**src/rtl/comma_align_pkg.sv**
```systemverilog
// -----------------------------------------------------------------------------
// comma_align_pkg
// Shared types and constants for the PCS receive word aligner.
//   align_state_e : synchronization state (LOS, ACQ, SYNC)
//   COMMA_P/N     : 7-bit comma patterns (abcdeif) of both running disparities
//   K28_5_N/P     : full 10-bit K28.5 code groups (bit 9 = a)
//   is_comma7()   : true when a 7-bit slice is either comma pattern
// -----------------------------------------------------------------------------
package comma_align_pkg;

  typedef enum logic [1:0] {
    LOS  = 2'd0,
    ACQ  = 2'd1,
    SYNC = 2'd2
  } align_state_e;

  localparam logic [6:0] COMMA_P = 7'b0011111;
  localparam logic [6:0] COMMA_N = 7'b1100000;

  localparam logic [9:0] K28_5_N = 10'b0011111010;
  localparam logic [9:0] K28_5_P = 10'b1100000101;

  function automatic logic is_comma7(input logic [6:0] bits);
    return (bits == COMMA_P) || (bits == COMMA_N);
  endfunction

endpackage

```
**src/rtl/comma_align_search.sv**
```systemverilog
// -----------------------------------------------------------------------------
// comma_search
// Combinational comma locator over a 20-bit window (bit 19 oldest).
// A comma at position k (0..9) occupies win[19-k -: 7]; the lowest k wins.
//   win   in  20 : {previous word, current word}
//   found out  1 : a comma exists at some k in 0..9
//   pos   out  4 : lowest matching k (0 when nothing matches)
// -----------------------------------------------------------------------------
module comma_search
  import comma_align_pkg::*;
(
  input  logic [19:0] win,
  output logic        found,
  output logic [3:0]  pos
);

  logic [9:0] match;
  genvar gi;

  generate
    for (gi = 0; gi < 10; gi++) begin : g_match
      assign match[gi] = is_comma7(win[19-gi -: 7]);
    end
  endgenerate

  // Bits 3:0 never start a 7-bit slice for k <= 9; they only matter once
  // the word shifts into the history half of the window.
  logic unused_win_lsbs;
  assign unused_win_lsbs = ^win[3:0];

  // Scan from the highest k down so the lowest matching k is left in pos.
  always_comb begin
    found = |match;
    pos   = 4'd0;
    for (int k = 9; k >= 0; k--) begin
      if (match[k]) pos = k[3:0];
    end
  end

endmodule

```
**src/rtl/comma_align.sv**
```systemverilog
// -----------------------------------------------------------------------------
// comma_align
// Word aligner for the 1G Ethernet PCS receive path, upstream of the 8b/10b
// decoder. Finds K28.5 in a 20-bit sliding window, locks a bit offset with a
// LOS/ACQ/SYNC state machine and emits aligned code groups, 1 cycle latency.
//   clk        in   1 : rising-edge clock
//   reset      in   1 : synchronous, active-low reset
//   raw_10b    in  10 : unaligned deserializer word, bit 9 received first
//   raw_valid  in   1 : raw_10b valid this cycle
//   data_10b   out 10 : aligned code group (bit 9 = a, bit 0 = j)
//   data_valid out  1 : data_10b valid
//   comma      out  1 : data_10b carries a comma
//   sync_ok    out  1 : state is SYNC
//   offset     out  4 : current alignment offset (0..9)
// Optional feature: define COMMA_ALIGN_TIMEOUT_EN to drop sync after
// COMMA_TIMEOUT valid words in SYNC without an aligned comma.
// -----------------------------------------------------------------------------
module comma_align
  import comma_align_pkg::*;
#(
  parameter int ACQ_COMMAS    = 3,
  parameter int MISALIGN_MAX  = 3,
  parameter int COMMA_TIMEOUT = 1023
) (
  input  logic       clk,
  input  logic       reset,
  input  logic [9:0] raw_10b,
  input  logic       raw_valid,
  output logic [9:0] data_10b,
  output logic       data_valid,
  output logic       comma,
  output logic       sync_ok,
  output logic [3:0] offset
);

  align_state_e state_reg, state_next;
  logic [9:0]   hist_reg;
  logic [2:0]   cnt_reg, cnt_next;
  logic [2:0]   miss_reg, miss_next;
  logic [3:0]   offset_reg, offset_next;
  logic [9:0]   data_10b_reg, data_10b_next;
  logic         data_valid_reg, data_valid_next;
  logic         comma_reg, comma_next;

  logic [19:0]  win;
  logic         found;
  logic [3:0]   pos;
  logic         at_offset;
  logic [9:0]   cand [10];
  logic [9:0]   aligned;

`ifdef COMMA_ALIGN_TIMEOUT_EN
  localparam int TMO_W = $clog2(COMMA_TIMEOUT + 1);
  logic [TMO_W-1:0] tmo_reg, tmo_next;
`else
  logic unused_timeout;
  assign unused_timeout = (COMMA_TIMEOUT == 0);
`endif

  assign win       = {hist_reg, raw_10b};
  assign at_offset = found && (pos == offset_reg);

  comma_search u_search (
    .win   (win),
    .found (found),
    .pos   (pos)
  );

  // Every possible 10-bit alignment of the window; the effective offset picks one.
  genvar gi;
  generate
    for (gi = 0; gi < 10; gi++) begin : g_cand
      assign cand[gi] = win[19-gi -: 10];
    end
  endgenerate

  // offset_next already equals the newly found position on a realigning word,
  // so the triggering comma itself comes out aligned.
  assign aligned = cand[offset_next];

  // State register
  always_ff @(posedge clk) begin
    if (!reset) begin
      state_reg      <= LOS;
      hist_reg       <= 10'd0;
      cnt_reg        <= 3'd0;
      miss_reg       <= 3'd0;
      offset_reg     <= 4'd0;
      data_10b_reg   <= 10'd0;
      data_valid_reg <= 1'b0;
      comma_reg      <= 1'b0;
`ifdef COMMA_ALIGN_TIMEOUT_EN
      tmo_reg        <= '0;
`endif
    end else begin
      if (raw_valid) hist_reg <= raw_10b;
      state_reg      <= state_next;
      cnt_reg        <= cnt_next;
      miss_reg       <= miss_next;
      offset_reg     <= offset_next;
      data_10b_reg   <= data_10b_next;
      data_valid_reg <= data_valid_next;
      comma_reg      <= comma_next;
`ifdef COMMA_ALIGN_TIMEOUT_EN
      tmo_reg        <= tmo_next;
`endif
    end
  end

  // Next-state logic; everything holds on words with raw_valid low.
  always_comb begin
    state_next  = state_reg;
    cnt_next    = cnt_reg;
    miss_next   = miss_reg;
    offset_next = offset_reg;
`ifdef COMMA_ALIGN_TIMEOUT_EN
    tmo_next    = tmo_reg;
`endif
    if (raw_valid) begin
      unique case (state_reg)
        LOS: begin
          if (found) begin
            state_next  = ACQ;
            offset_next = pos;
            cnt_next    = 3'd1;
          end
        end
        ACQ: begin
          if (at_offset) begin
            cnt_next = cnt_reg + 3'd1;
            if (cnt_next == 3'(ACQ_COMMAS)) begin
              state_next = SYNC;
              miss_next  = 3'd0;
`ifdef COMMA_ALIGN_TIMEOUT_EN
              tmo_next   = '0;
`endif
            end
          end else if (found) begin
            offset_next = pos;
            cnt_next    = 3'd1;
          end
        end
        SYNC: begin
          if (at_offset) begin
            miss_next = 3'd0;
          end else if (found) begin
            miss_next = miss_reg + 3'd1;
            if (miss_next == 3'(MISALIGN_MAX)) state_next = LOS;
          end
`ifdef COMMA_ALIGN_TIMEOUT_EN
          if (at_offset) begin
            tmo_next = '0;
          end else begin
            tmo_next = tmo_reg + 1'b1;
            if (tmo_next == TMO_W'(COMMA_TIMEOUT)) state_next = LOS;
          end
`endif
        end
        default: state_next = LOS;
      endcase
    end
  end

  // Output logic
  always_comb begin
    data_valid_next = raw_valid && ((state_reg != LOS) || found);
    data_10b_next   = raw_valid ? aligned : data_10b_reg;
    comma_next      = raw_valid ? is_comma7(aligned[9:3]) : comma_reg;
  end

  assign data_10b   = data_10b_reg;
  assign data_valid = data_valid_reg;
  assign comma      = comma_reg;
  assign sync_ok    = (state_reg == SYNC);
  assign offset     = offset_reg;

endmodule

```
**config.mk**
```make
export PLATFORM = ihp-sg13g2
export DESIGN_NAME = comma_align
export DESIGN_NICKNAME = d
export VERILOG_FILES = /design/src/rtl/comma_align_pkg.sv /design/src/rtl/comma_align_search.sv /design/src/rtl/comma_align.sv
export SDC_FILE = /design/constraint.sdc
export NUM_CORES = 1
export LEC_CHECK = 0
export BUFFER_PORTS_ARGS = -buffer_cell sg13g2_buf_2
export CORE_ASPECT_RATIO = 0.5
export CORE_MARGIN = 25
export CORE_UTILIZATION = 50
export CTS_CLUSTER_DIAMETER = 150
export CTS_CLUSTER_SIZE = 8
export DETAILED_ROUTE_END_ITERATION = 10
export PLACE_DENSITY = 0.75
export SYNTH_ARGS = -nofsm -noshare
export SYNTH_HDL_FRONTEND = slang
export SYNTH_SLANG_ARGS = --single-unit
```
**constraint.sdc**
```tcl
create_clock -name clk -period 2.6 [get_ports clk]
set_clock_uncertainty 0.05 [all_clocks]
set_input_delay 0.26 -clock clk [delete_from_list [all_inputs] [get_ports clk]]
set_output_delay 0.26 -clock clk [all_outputs]
set_load 0.02 [all_outputs]
```
==> flow_summary.ini, run 1 <==
[critical_path]
cpMostUsedCell = a221oi_1
cp_cell_sequence = buf_8, buf_1, nor2b_1, nand4_1, nand3_1, buf_1, a22oi_1, a221oi_1, buf_2, nand3_1, nor2_2, a221oi_1, a221oi_1, and4_1, o21ai_1, nand2_1
cp_slowest_stage_delay_ns = 0.22
cp_num_cells = 16
r2r_cells = 16
cp_max_fo = 8
cp-end-kind = flop
start_kind = flop
path_delay_family = simple AND/OR/NAND/NOR gates
worstSetupPathType = reg2reg
crit_buf_inv = 4
cp.arrival_ns = 2.45
cp.required_ns = 2.61
cp_slowest_cell = dfrbpq_1

[yosys]
synth_comb_area_leader = simple AND/OR/NAND/NOR gates
synth_top_area_cell = dfrbpq_1
synth_mux_area_share_pct = 5.90
synth_compound_gate_area_share_pct = 16.5
synth_simple_gate_area_share_pct = 35.4
synth_cell_types = 43
ys_seq_area_share_pct = 28.1
yosysWarnings = 1
syn_inst = 427
syn-cell-area_um2 = 5930
synth.area.top_cells = dfrbpq_1 (28%), nor2_1 (5.9%), buf_8 (5.6%)
synth_seq_cells = 34
synth_xor_area_share_pct = 1.47
synth_top_area_share_pct = 28.1
synth.avg_cell_area_um2 = 13.9

[timing]
max-slew-margin-rel_pct = 89.3
hold_violations = 0
fmax_mhz = 409
worst_pin_slew_ns = 0.269
period_share_pct = 94.0
finalCriticalPeriod_ns = 2.44
fanout_violations = 0
setup_viol = 0
slew_viol_final = 0

[drt]
ant_nets = 0
drcViolationCount = 0
metal4WireLength_um = 576
vias = 3368
first_iter_violations = 183
wire_per_inst_um = 24.4
wirelength_um = 12700
drt-metal2-wl_um = 5760
drtPass1Iterations = 4
wl_metal3_um = 6370
detail_route.vias_per_cell = 6.45

[run]
maxCapViolCount = 0

[place]
gp_congestion = 0.525
dp_hpwl_um = 9990
port_buffers = 29
placed_cells = 499

[layout]
fill_cells = 633
area_growth_pct = 10.2
nets = 531
instances_no_fill = 522
utilization_pct = 59.3
antenna_cells = 0
drive_gt1_share_pct = 14.8

[floorplanning]
fp.coreArea_um2 = 11000
rows = 19
n_tap_cell = 0
die_w_um = 204
pin_count = 30
die_h_um = 127
initial_core_util_pct = 53.8
die_area_um2 = 25900

[clock_tree]
cts_sinks = 34
htreeDepth = 3
cts-root-buf = buf_8
clock_path_buffers = 2
tritoncts = done
clkTransAtPathRegs_ns = 0.03
cts_buffers = 9
clkLatencyLatePin_ns = 0.18

[power_and_ir_drop]
p_leak_nw = 306
p_per_area_nw_per_um2 = 225
p_total_mw = 1.47
ir_drop_mv = 6.81

[global_route]
grt_first_pass_wirelength_um = 20100
overflow = 0
grt_max_degree = 9
grt_antenna_before_repair = 0
grt_pass1_vias = 3342
grt_use_total_pct = 6.61

[worst_hold_path]
hp-class = in2reg
worstHoldPathCells = 3

[status]
status = completed
==> metal layers <==
| metal | track usage, % | part of all wire, % |
|---|---|---|
| Metal2 | 14.9 | 45 |
| Metal3 | 11.8 | 50 |
| Metal4 | 0.0870 | 4.5 |
| Metal5 | 0 | 0.12 |
==> through the flow <==
stage	TNS, ns	area (µm²)	setup WS [ns]	hold slack, ns
finish	0	6540	0.156	0.214
global route	-0.0205	6540	-0.0205	0.207
CTS	0	6420	0.0170	0.207
detailed placement	0	6180	0.0112	0.254
global placement	0	6180	0.0273	0.248
floorplan	0	6170	0.406	0.237
==> worst paths after layout <==
kind,from,to,slack [ns]
hold / removal,raw_10b[0],hist_reg[0],0.21
setup / recovery,hist_reg[3],comma,0.16
setup reg to reg,hist_reg[3],comma,0.16
hold reg to reg,data_10b[5],data_10b[5],0.26
==> cells in the final DEF (no fill, tap or decap), types with 3 or more instances in the layout <==
| cell type | synthesis | routed |
|---|---|---|
| a21o_1 | 5 | 5 |
| a21oi_1 | 33 | 32 |
| a221oi_1 | 16 | 16 |
| a22oi_1 | 15 | 15 |
| and2_1 | 26 | 25 |
| and3_1 | 4 | 4 |
| and4_1 | 12 | 12 |
| buf_1 | 7 | 44 |
| buf_2 | 5 | 39 |
| buf_8 | 14 | 11 |
| dfrbpq_1 | 34 | 34 |
| inv_1 | 18 | 24 |
| mux2_1 | 13 | 13 |
| mux4_1 | 3 | 3 |
| nand2_1 | 41 | 41 |
| nand2_2 | 3 | 3 |
| nand2b_1 | 4 | 4 |
| nand3_1 | 17 | 17 |
| nand3b_1 | 6 | 6 |
| nand4_1 | 7 | 7 |
| nor2_1 | 48 | 47 |
| nor2_2 | 2 | 3 |
| nor2b_1 | 10 | 10 |
| nor3_1 | 12 | 12 |
| nor4_1 | 6 | 4 |
| nor4_2 | 6 | 8 |
| o21ai_1 | 23 | 23 |
| or3_1 | 5 | 5 |
| tiehi | 1 | 34 |
| xnor2_1 | 4 | 4 |
==> cell usage after synthesis, drive strengths merged <==
master / count
nor3: 13
or4: 1
tiehi: 1
nor2: 50
dfrbpq: 34
and3: 6
nand3: 17
or2: 1
nand2b: 4
a21o: 5
inv: 20
nand4: 7
mux2: 13
nor4: 12
nor2b: 11
xnor2: 4
mux4: 3
nand2: 44
or3: 6
xor2: 2
a21oi: 34
and4: 14
and2: 27
nand3b: 6
a221oi: 16
buf: 38
o21ai: 23
a22oi: 15
==> cell type report <==
cell class,count,area [µm²],area share (%)
clock buffer,9,212,3.25
clock inverter,6,32.7,0.499
inverter,20,112,1.72
multi-input combinational,334,3550,54.3
sequential,34,1670,25.5
tie,34,247,3.77
timing repair buffer,85,720,11.0
==> cell families (layout without fill, tap and decap cells) <==
| family | after synthesis | after routing |
|---|---|---|
| simple gates | 219 | 219 |
| compound gates | 93 | 93 |
| buf+inv | 58 | 120 |
| flops | 34 | 34 |
| mux | 16 | 16 |
| xor+xnor | 6 | 6 |
| other cells | 1 | 34 |
==> where the power goes <==
group | switching [mW] | internal (mW)
logic | 0.167 | 0.113
registers | 0.0159 | 0.741
clock network | 0.172 | 0.261
total | 0.355 | 1.12
==> worst register-to-register path, stage by stage, from the launching register on <==
cell and delay [ns]:
dfrbpq_1 0.22, buf_8 0.10, buf_1 0.09, nor2b_1 0.11, nand4_1 0.15, nand3_1 0.10, buf_1 0.11, a22oi_1 0.15
a221oi_1 0.22, buf_2 0.17, nand3_1 0.18, nor2_2 0.12, a221oi_1 0.12, a221oi_1 0.16, and4_1 0.18, o21ai_1 0.06
nand2_1 0.04
==> timing repair <==
action	CTS	global route
setup buffers	0	8
resized for setup	0	9
setup endpoints to repair	0	12
hold buffers	0	0
Power figures use the tool's default switching activity.
==> run 2: changes to the inputs <==
Settings changed: ABC_AREA from default to 1, CORE_UTILIZATION 50 to 61, PLACE_DENSITY 0.75 to 0.89.
==> run 2 against run 1 <==
First-iteration DRC count increased by 75%. Sequential cell count unchanged. Combinational power is 4% lower. Utilization increased by 15 points. Critical endpoint unchanged. Die area is 22% lower. Highest routed layer is now Metal4. Worst setup slack improved by 0.11 ns. Routed wire length decreased by 18%. Design area down 12%. Clock-buffer cell count did not move. Final cell count decreased by 2.7%. Largest power group unchanged.
==> flow_summary.ini, run 2 <==
[status]
status = completed

[layout]
nets = 517
utilization_pct = 74.6
multi_input_comb_area_um2 = 2950
finish.instance_area_um2 = 5740
drive_gt1_share_pct = 16.9
area_growth_pct = 14.8
seq_area_um2 = 1670
mostFrequentLayoutCells = nand3_1 (69), nand2_1 (67), nor2_1 (44), inv_1 (37), buf_2 (35)
instances_no_fill = 508
fill_cells = 405
antenna_cells = 0
final_common_cell = nand3_1

[power_and_ir_drop]
p_leak_nw = 146
ir_drop_mv = 2.86
p_clk_share_pct = 20.6
pwr-share-seq_pct = 58.9
intPower_mw = 0.980
p_comb_share_pct = 20.6
p_per_area_nw_per_um2 = 229
p_total_mw = 1.31
p_switching_mw = 0.334
switching_share_pct = 25.4

[timing]
fanout_violations = 0
setup_viol = 0
max-slew-margin-rel_pct = 88.8
slew_viol_final = 0
hold_violations = 0
finalCriticalPeriod_ns = 2.33
period_share_pct = 89.8
fmax_mhz = 428
worst_pin_slew_ns = 0.281

[place]
dp_hpwl_um = 8550
placed_area_um2 = 5520
placed_cells = 491
port_buffers = 29
gp_congestion = 0.503

[critical_path]
cp.arrival_ns = 2.39
cp_max_fo = 8
cp_slowest_cell = dfrbpq_1
cp-end-kind = flop
start_kind = flop
r2r-start = hist_reg[3]
cp_slowest_stage_delay_ns = 0.24
worstSetupPathType = reg2reg
cp.required_ns = 2.66
rrSetupSlack_ns = 0.27
r2r_cells = 21
r2r_end = comma
cp_cell_sequence = inv_2, nand2_2, nor3_1, a22oi_1, nand2_1, nor2_1, nand2_2, nand2_2, nand2_2, nand2_2, buf_4, nand2_2, nand3_1, o21ai_1, nor2_1, nor2_1, nor2_2, nor2b_1, nand2_1, nor2b_1, nor2b_2
cpMostUsedCell = nand2_2

[drt]
first_iter_violations = 321
drcViolationCount = 0
wirelength_um = 10500
ant_nets = 0
vias = 2921
wire_per_inst_um = 20.6
drtPass1Iterations = 4
detail_route.vias_per_cell = 5.75

[floorplanning]
die_area_um2 = 20300
die_w_um = 178
n_tap_cell = 0
rows = 16
fp.coreArea_um2 = 7690
initial_core_util_pct = 65.0
pin_count = 30
die_h_um = 114

[yosys]
syn_inst = 421
ys_seq_area_share_pct = 33.3
synth_commonest_cells = nand3_1 (69), nand2_1 (67), nor2_1 (44), a21oi_1 (36)
synth.area.top_cells = dfrbpq_1 (33%), nand3_1 (13%), nand2_1 (9.7%)
synth.avg_cell_area_um2 = 11.9
synth_cell_types = 30
syn-cell-area_um2 = 5000
synth_most_common_cell = nand3_1
synth_top_area_cell = dfrbpq_1
yosysWarnings = 1
synth_top_area_share_pct = 33.3
synth_top_flop_cell = dfrbpq_1
synth_seq_cells = 34

[global_route]
grt_antenna_before_repair = 0
grt_use_total_pct = 7.23
grt_max_degree = 9
grt_first_pass_wirelength_um = 16900
overflow = 0
grt_pass1_vias = 2883

[run]
maxCapViolCount = 0

[clock_tree]
clock_path_buffers = 2
clkLatencyLatePin_ns = 0.22
cts-root-buf = buf_4
cts_sinks = 34
ctsHoldBuffers = 0
htreeDepth = 3
clkTransAtPathRegs_ns = 0.05
cts_buffers = 9
tritoncts = done

[worst_hold_path]
hold_path.startpoint = reset
hold_end = hist_reg[1]
worstHoldPathCells = 3
hp-class = in2reg
==> run 2: changes by cell type after synthesis, sizes merged, moves of 6 or more <==
cell | previous run | this run
mux2 | 13 | 2
nor4 | 12 | 3
inv | 20 | 39
or3 | 6 | 0
o21ai | 23 | 34
a221oi | 16 | 1
nand3 | 17 | 69
nand2 | 44 | 79
and4 | 14 | 0
buf | 38 | 17
and2 | 27 | 2
a22oi | 15 | 3
and3 | 6 | 0
==> run 2: worst max path at each step <==
stage | startpoint | end | depth (start not counted)
after global placement | raw_10b[8] | comma | 24
final | hist_reg[3] | comma | 21
after detailed placement | raw_10b[8] | comma | 25
after floorplan | hist_reg[4] | comma | 19
after global routing | hist_reg[3] | comma | 22
after CTS | hist_reg[4] | comma | 22
==> run 2: final cells by class <==
cell class | instances | area share (%)
multi-input combinational | 330 | 51.5
inverter | 39 | 3.95
sequential | 34 | 29.1
clock buffer | 9 | 2.28
clock inverter | 6 | 0.569
timing repair buffer | 56 | 8.32
tie | 34 | 4.30
==> run 2: cells by family (layout without fill, tap and decap cells) <==
family                    count (synthesis)  after routing  synth area share [%]
AOI/OAI and AO/OA                        76             76                  14.2
xor gates and xnor gates                  4              4                  1.16
muxes                                     2              2                 0.726
and+or+nand+nor                         248            248                  42.5
DFF                                      34             34                  33.3
buffers and inverters                    56            110                  7.88
other                                     1             34                 0.145
==> run 2: worst max-delay path, delay by kind of cell (launching register included) <==
family                 cells  cell delay [ns]
AND/OR/NAND/NOR           17             1.41
AO/OA/AOI/OAI              2             0.27
buffers and inverters      2             0.25
flip-flops                 1             0.24
==> run 2: power by group through the flow <==
stage | registers [mW] | logic [mW] | clock network [mW]
after floorplan | 0.785 | 0.184 | 0
after global placement | 0.780 | 0.259 | 0
after detailed placement | 0.781 | 0.262 | 0
after CTS | 0.773 | 0.265 | 0.276
after global routing | 0.777 | 0.303 | 0.296
final | 0.774 | 0.270 | 0.270
==> run 2: metrics by stage <==
stage               hold slack, ns  setup TNS, ns  setup slack [ns]
finish                       0.167              0             0.266
CTS                          0.160              0             0.194
global placement             0.248              0             0.225
global route                 0.162       -0.00462          -0.00462
floorplan                    0.228              0             0.688
detailed placement           0.251              0             0.161
==> run 2: repair_timing <==
item,CTS,global route
setup endpoints to repair,0,1
resized for setup,0,8
setup buffers,0,2
==> run 2: metal layers <==
metal	up-vias	routed length, µm	track usage, %
Metal1	1561	-	-
Metal2	1277	5000	17.1
Metal3	83	4950	12.3
Metal4	0	502	0.161
Metal5	-	0	0
==> run 3: changes to the inputs <==
Settings changed: CORE_ASPECT_RATIO 0.5 to default, CORE_UTILIZATION 61 to 65, PLACE_DENSITY 0.89 to 0.94.
Clock period 2.6 ns to 2.7 ns, I/O delays scaled along.
==> run 3 against run 2 <==
Clock power is 3% lower. Sequential share of layout area is 0.065 points higher. Die area is 6.6% lower. Sequential power is 3.7% lower. Hold slack better by 0.036 ns. Critical path depth is 2 higher. Via count is 8.5% higher. Design area is 0.22% lower. Non-clock buffer count is 1 lower. Routed wire length is 6.8% higher. Critical path type unchanged. Largest cell class unchanged. Largest power group unchanged.
==> flow_summary.ini, run 3 (synthesized netlist as in run 2, its figures left out) <==
[critical_path]
critPathCapture = comma
cp_max_fo = 8
cp-end-kind = flop
worstSetupPathType = reg2reg
rrSetupSlack_ns = 0.22
start_kind = flop
r2r-start = hist_reg[3]
r2r_cells = 23
r2r_end = comma
cp.arrival_ns = 2.54
startpoint = hist_reg[3]
cp.required_ns = 2.76

[floorplanning]
die_area_um2 = 19000
fp.coreArea_um2 = 7220
die_h_um = 138
initial_core_util_pct = 69.2
rows = 22
pin_count = 30
die_w_um = 138
n_tap_cell = 0

[global_route]
grt_use_total_pct = 7.86
overflow = 0
grt_pass1_vias = 2893
grt_first_pass_wirelength_um = 17600
grt_antenna_before_repair = 0
grt_max_degree = 9

[layout]
utilization_pct = 79.2
fill_cells = 326
drive_gt1_share_pct = 16.0
antenna_cells = 0
area_growth_pct = 14.5
mostFrequentLayoutCells = nand3_1 (69), nand2_1 (67), nor2_1 (44), inv_1 (37)
final_common_cell = nand3_1
nets = 516

[drt]
drtPass1Iterations = 4
drcViolationCount = 0
wirelength_um = 11200
vias = 3169
wire_per_inst_um = 22.0
detail_route.vias_per_cell = 6.25
first_iter_violations = 418
ant_nets = 0

[timing]
setup_viol = 0
holdWs_ns = 0.204
worst_slack_ns = 0.220
slew_viol_final = 0
setup_tns_ns = 0
finalCriticalPeriod_ns = 2.48
period_share_pct = 91.8
fanout_violations = 0
fmax_mhz = 403
worst_pin_slew_ns = 0.300
max-slew-margin-rel_pct = 88.0
hold_violations = 0

[power_and_ir_drop]
p_leak_nw = 125
p_per_area_nw_per_um2 = 222
ir_drop_mv = 2.07
p_total_mw = 1.27

[clock_tree]
cts-root-buf = buf_4
cts_sinks = 34
clkLatencyLatePin_ns = 0.23
htreeDepth = 3
tritoncts = done
clkTransAtPathRegs_ns = 0.04
cts_buffers = 9
clock_path_buffers = 2

[place]
gp_congestion = 0.489
dp_hpwl_um = 8760
port_buffers = 29
pre_cts_slack_ns = 0.201

[worst_hold_path]
hp-class = in2reg

[status]
status = completed

[run]
maxCapViolCount = 0
-- run 3: cell types whose count changed in the layout (fill, tap and decap cells not counted) --
cell     previous run  this run
buf_2              35        29
a21oi_1            34        33
a21oi_2             4         5
buf_1              20        25
-- run 3: worst max-delay path, stage by stage (launching register included) --
cell and delay (ns):
dfrbpq_1 0.25, inv_2 0.10, nand2_2 0.07, nor3_1 0.04, a22oi_1 0.17, nand2_1 0.11
nor2_1 0.12, nand2_2 0.12, nand2_2 0.11, nand2_2 0.12, nand2_2 0.09, buf_4 0.14
buf_1 0.12, nand2_1 0.08, nand3_1 0.05, nand3_1 0.11, nand2_1 0.05, nor2b_1 0.04
nor2_2 0.07, nand2_1 0.06, nor2_1 0.08, nand2_1 0.05, nor2b_1 0.08, nor2b_2 0.05
-- run 3: worst min-delay path by stage --
stage | startpoint | endpoint | slack, ns | cells after the start
after floorplan | miss_reg[0] | miss_reg[0] | 0.23 | 2
after global placement | miss_reg[0] | miss_reg[0] | 0.25 | 2
after detailed placement | miss_reg[0] | miss_reg[0] | 0.26 | 2
after CTS | raw_valid | data_10b[5] | 0.20 | 2
after global routing | raw_valid | data_10b[5] | 0.20 | 2
final | raw_10b[0] | hist_reg[0] | 0.20 | 3
-- run 3: cell type report --
type	count	area, µm²	share of cell area (%)
flip-flops and latches	34	1670	29.2
clock buffers	9	131	2.28
multi-input cells	330	2960	51.7
inverters	39	227	3.96
repair buffers	55	459	8.02
tie cells	34	247	4.31
clock inverters	6	32.7	0.571
-- run 3: metrics by stage --
stage / instance area (µm²) / std cells
finish: 5720 / 507
global route: 5720 / 507
CTS: 5660 / 503
detailed placement: 5500 / 488
global placement: 5500 / 488
floorplan: 5240 / 454
-- run 3: timing repair --
action,4_1_cts,5_1_grt
hold buffers,0,0
resized for setup,0,6
endpoints found under the setup margin,0,1
setup buffers,0,4
-- run 3: metal layers --
metal	share of wire [%]	wire length [µm]	global-route usage [%]	vias up
Metal1	-	-	-	1560
Metal2	49	5460	20.7	1372
Metal3	40	4470	11.4	228
Metal4	11	1180	0.494	9
Metal5	0.58	65	0	-
-- run 3: power by group --
| part | internal (mW) | switching (mW) |
|---|---|---|
| clock network | 0.129 | 0.133 |
| registers | 0.724 | 0.0213 |
| logic | 0.0902 | 0.172 |
| total | 0.943 | 0.326 |
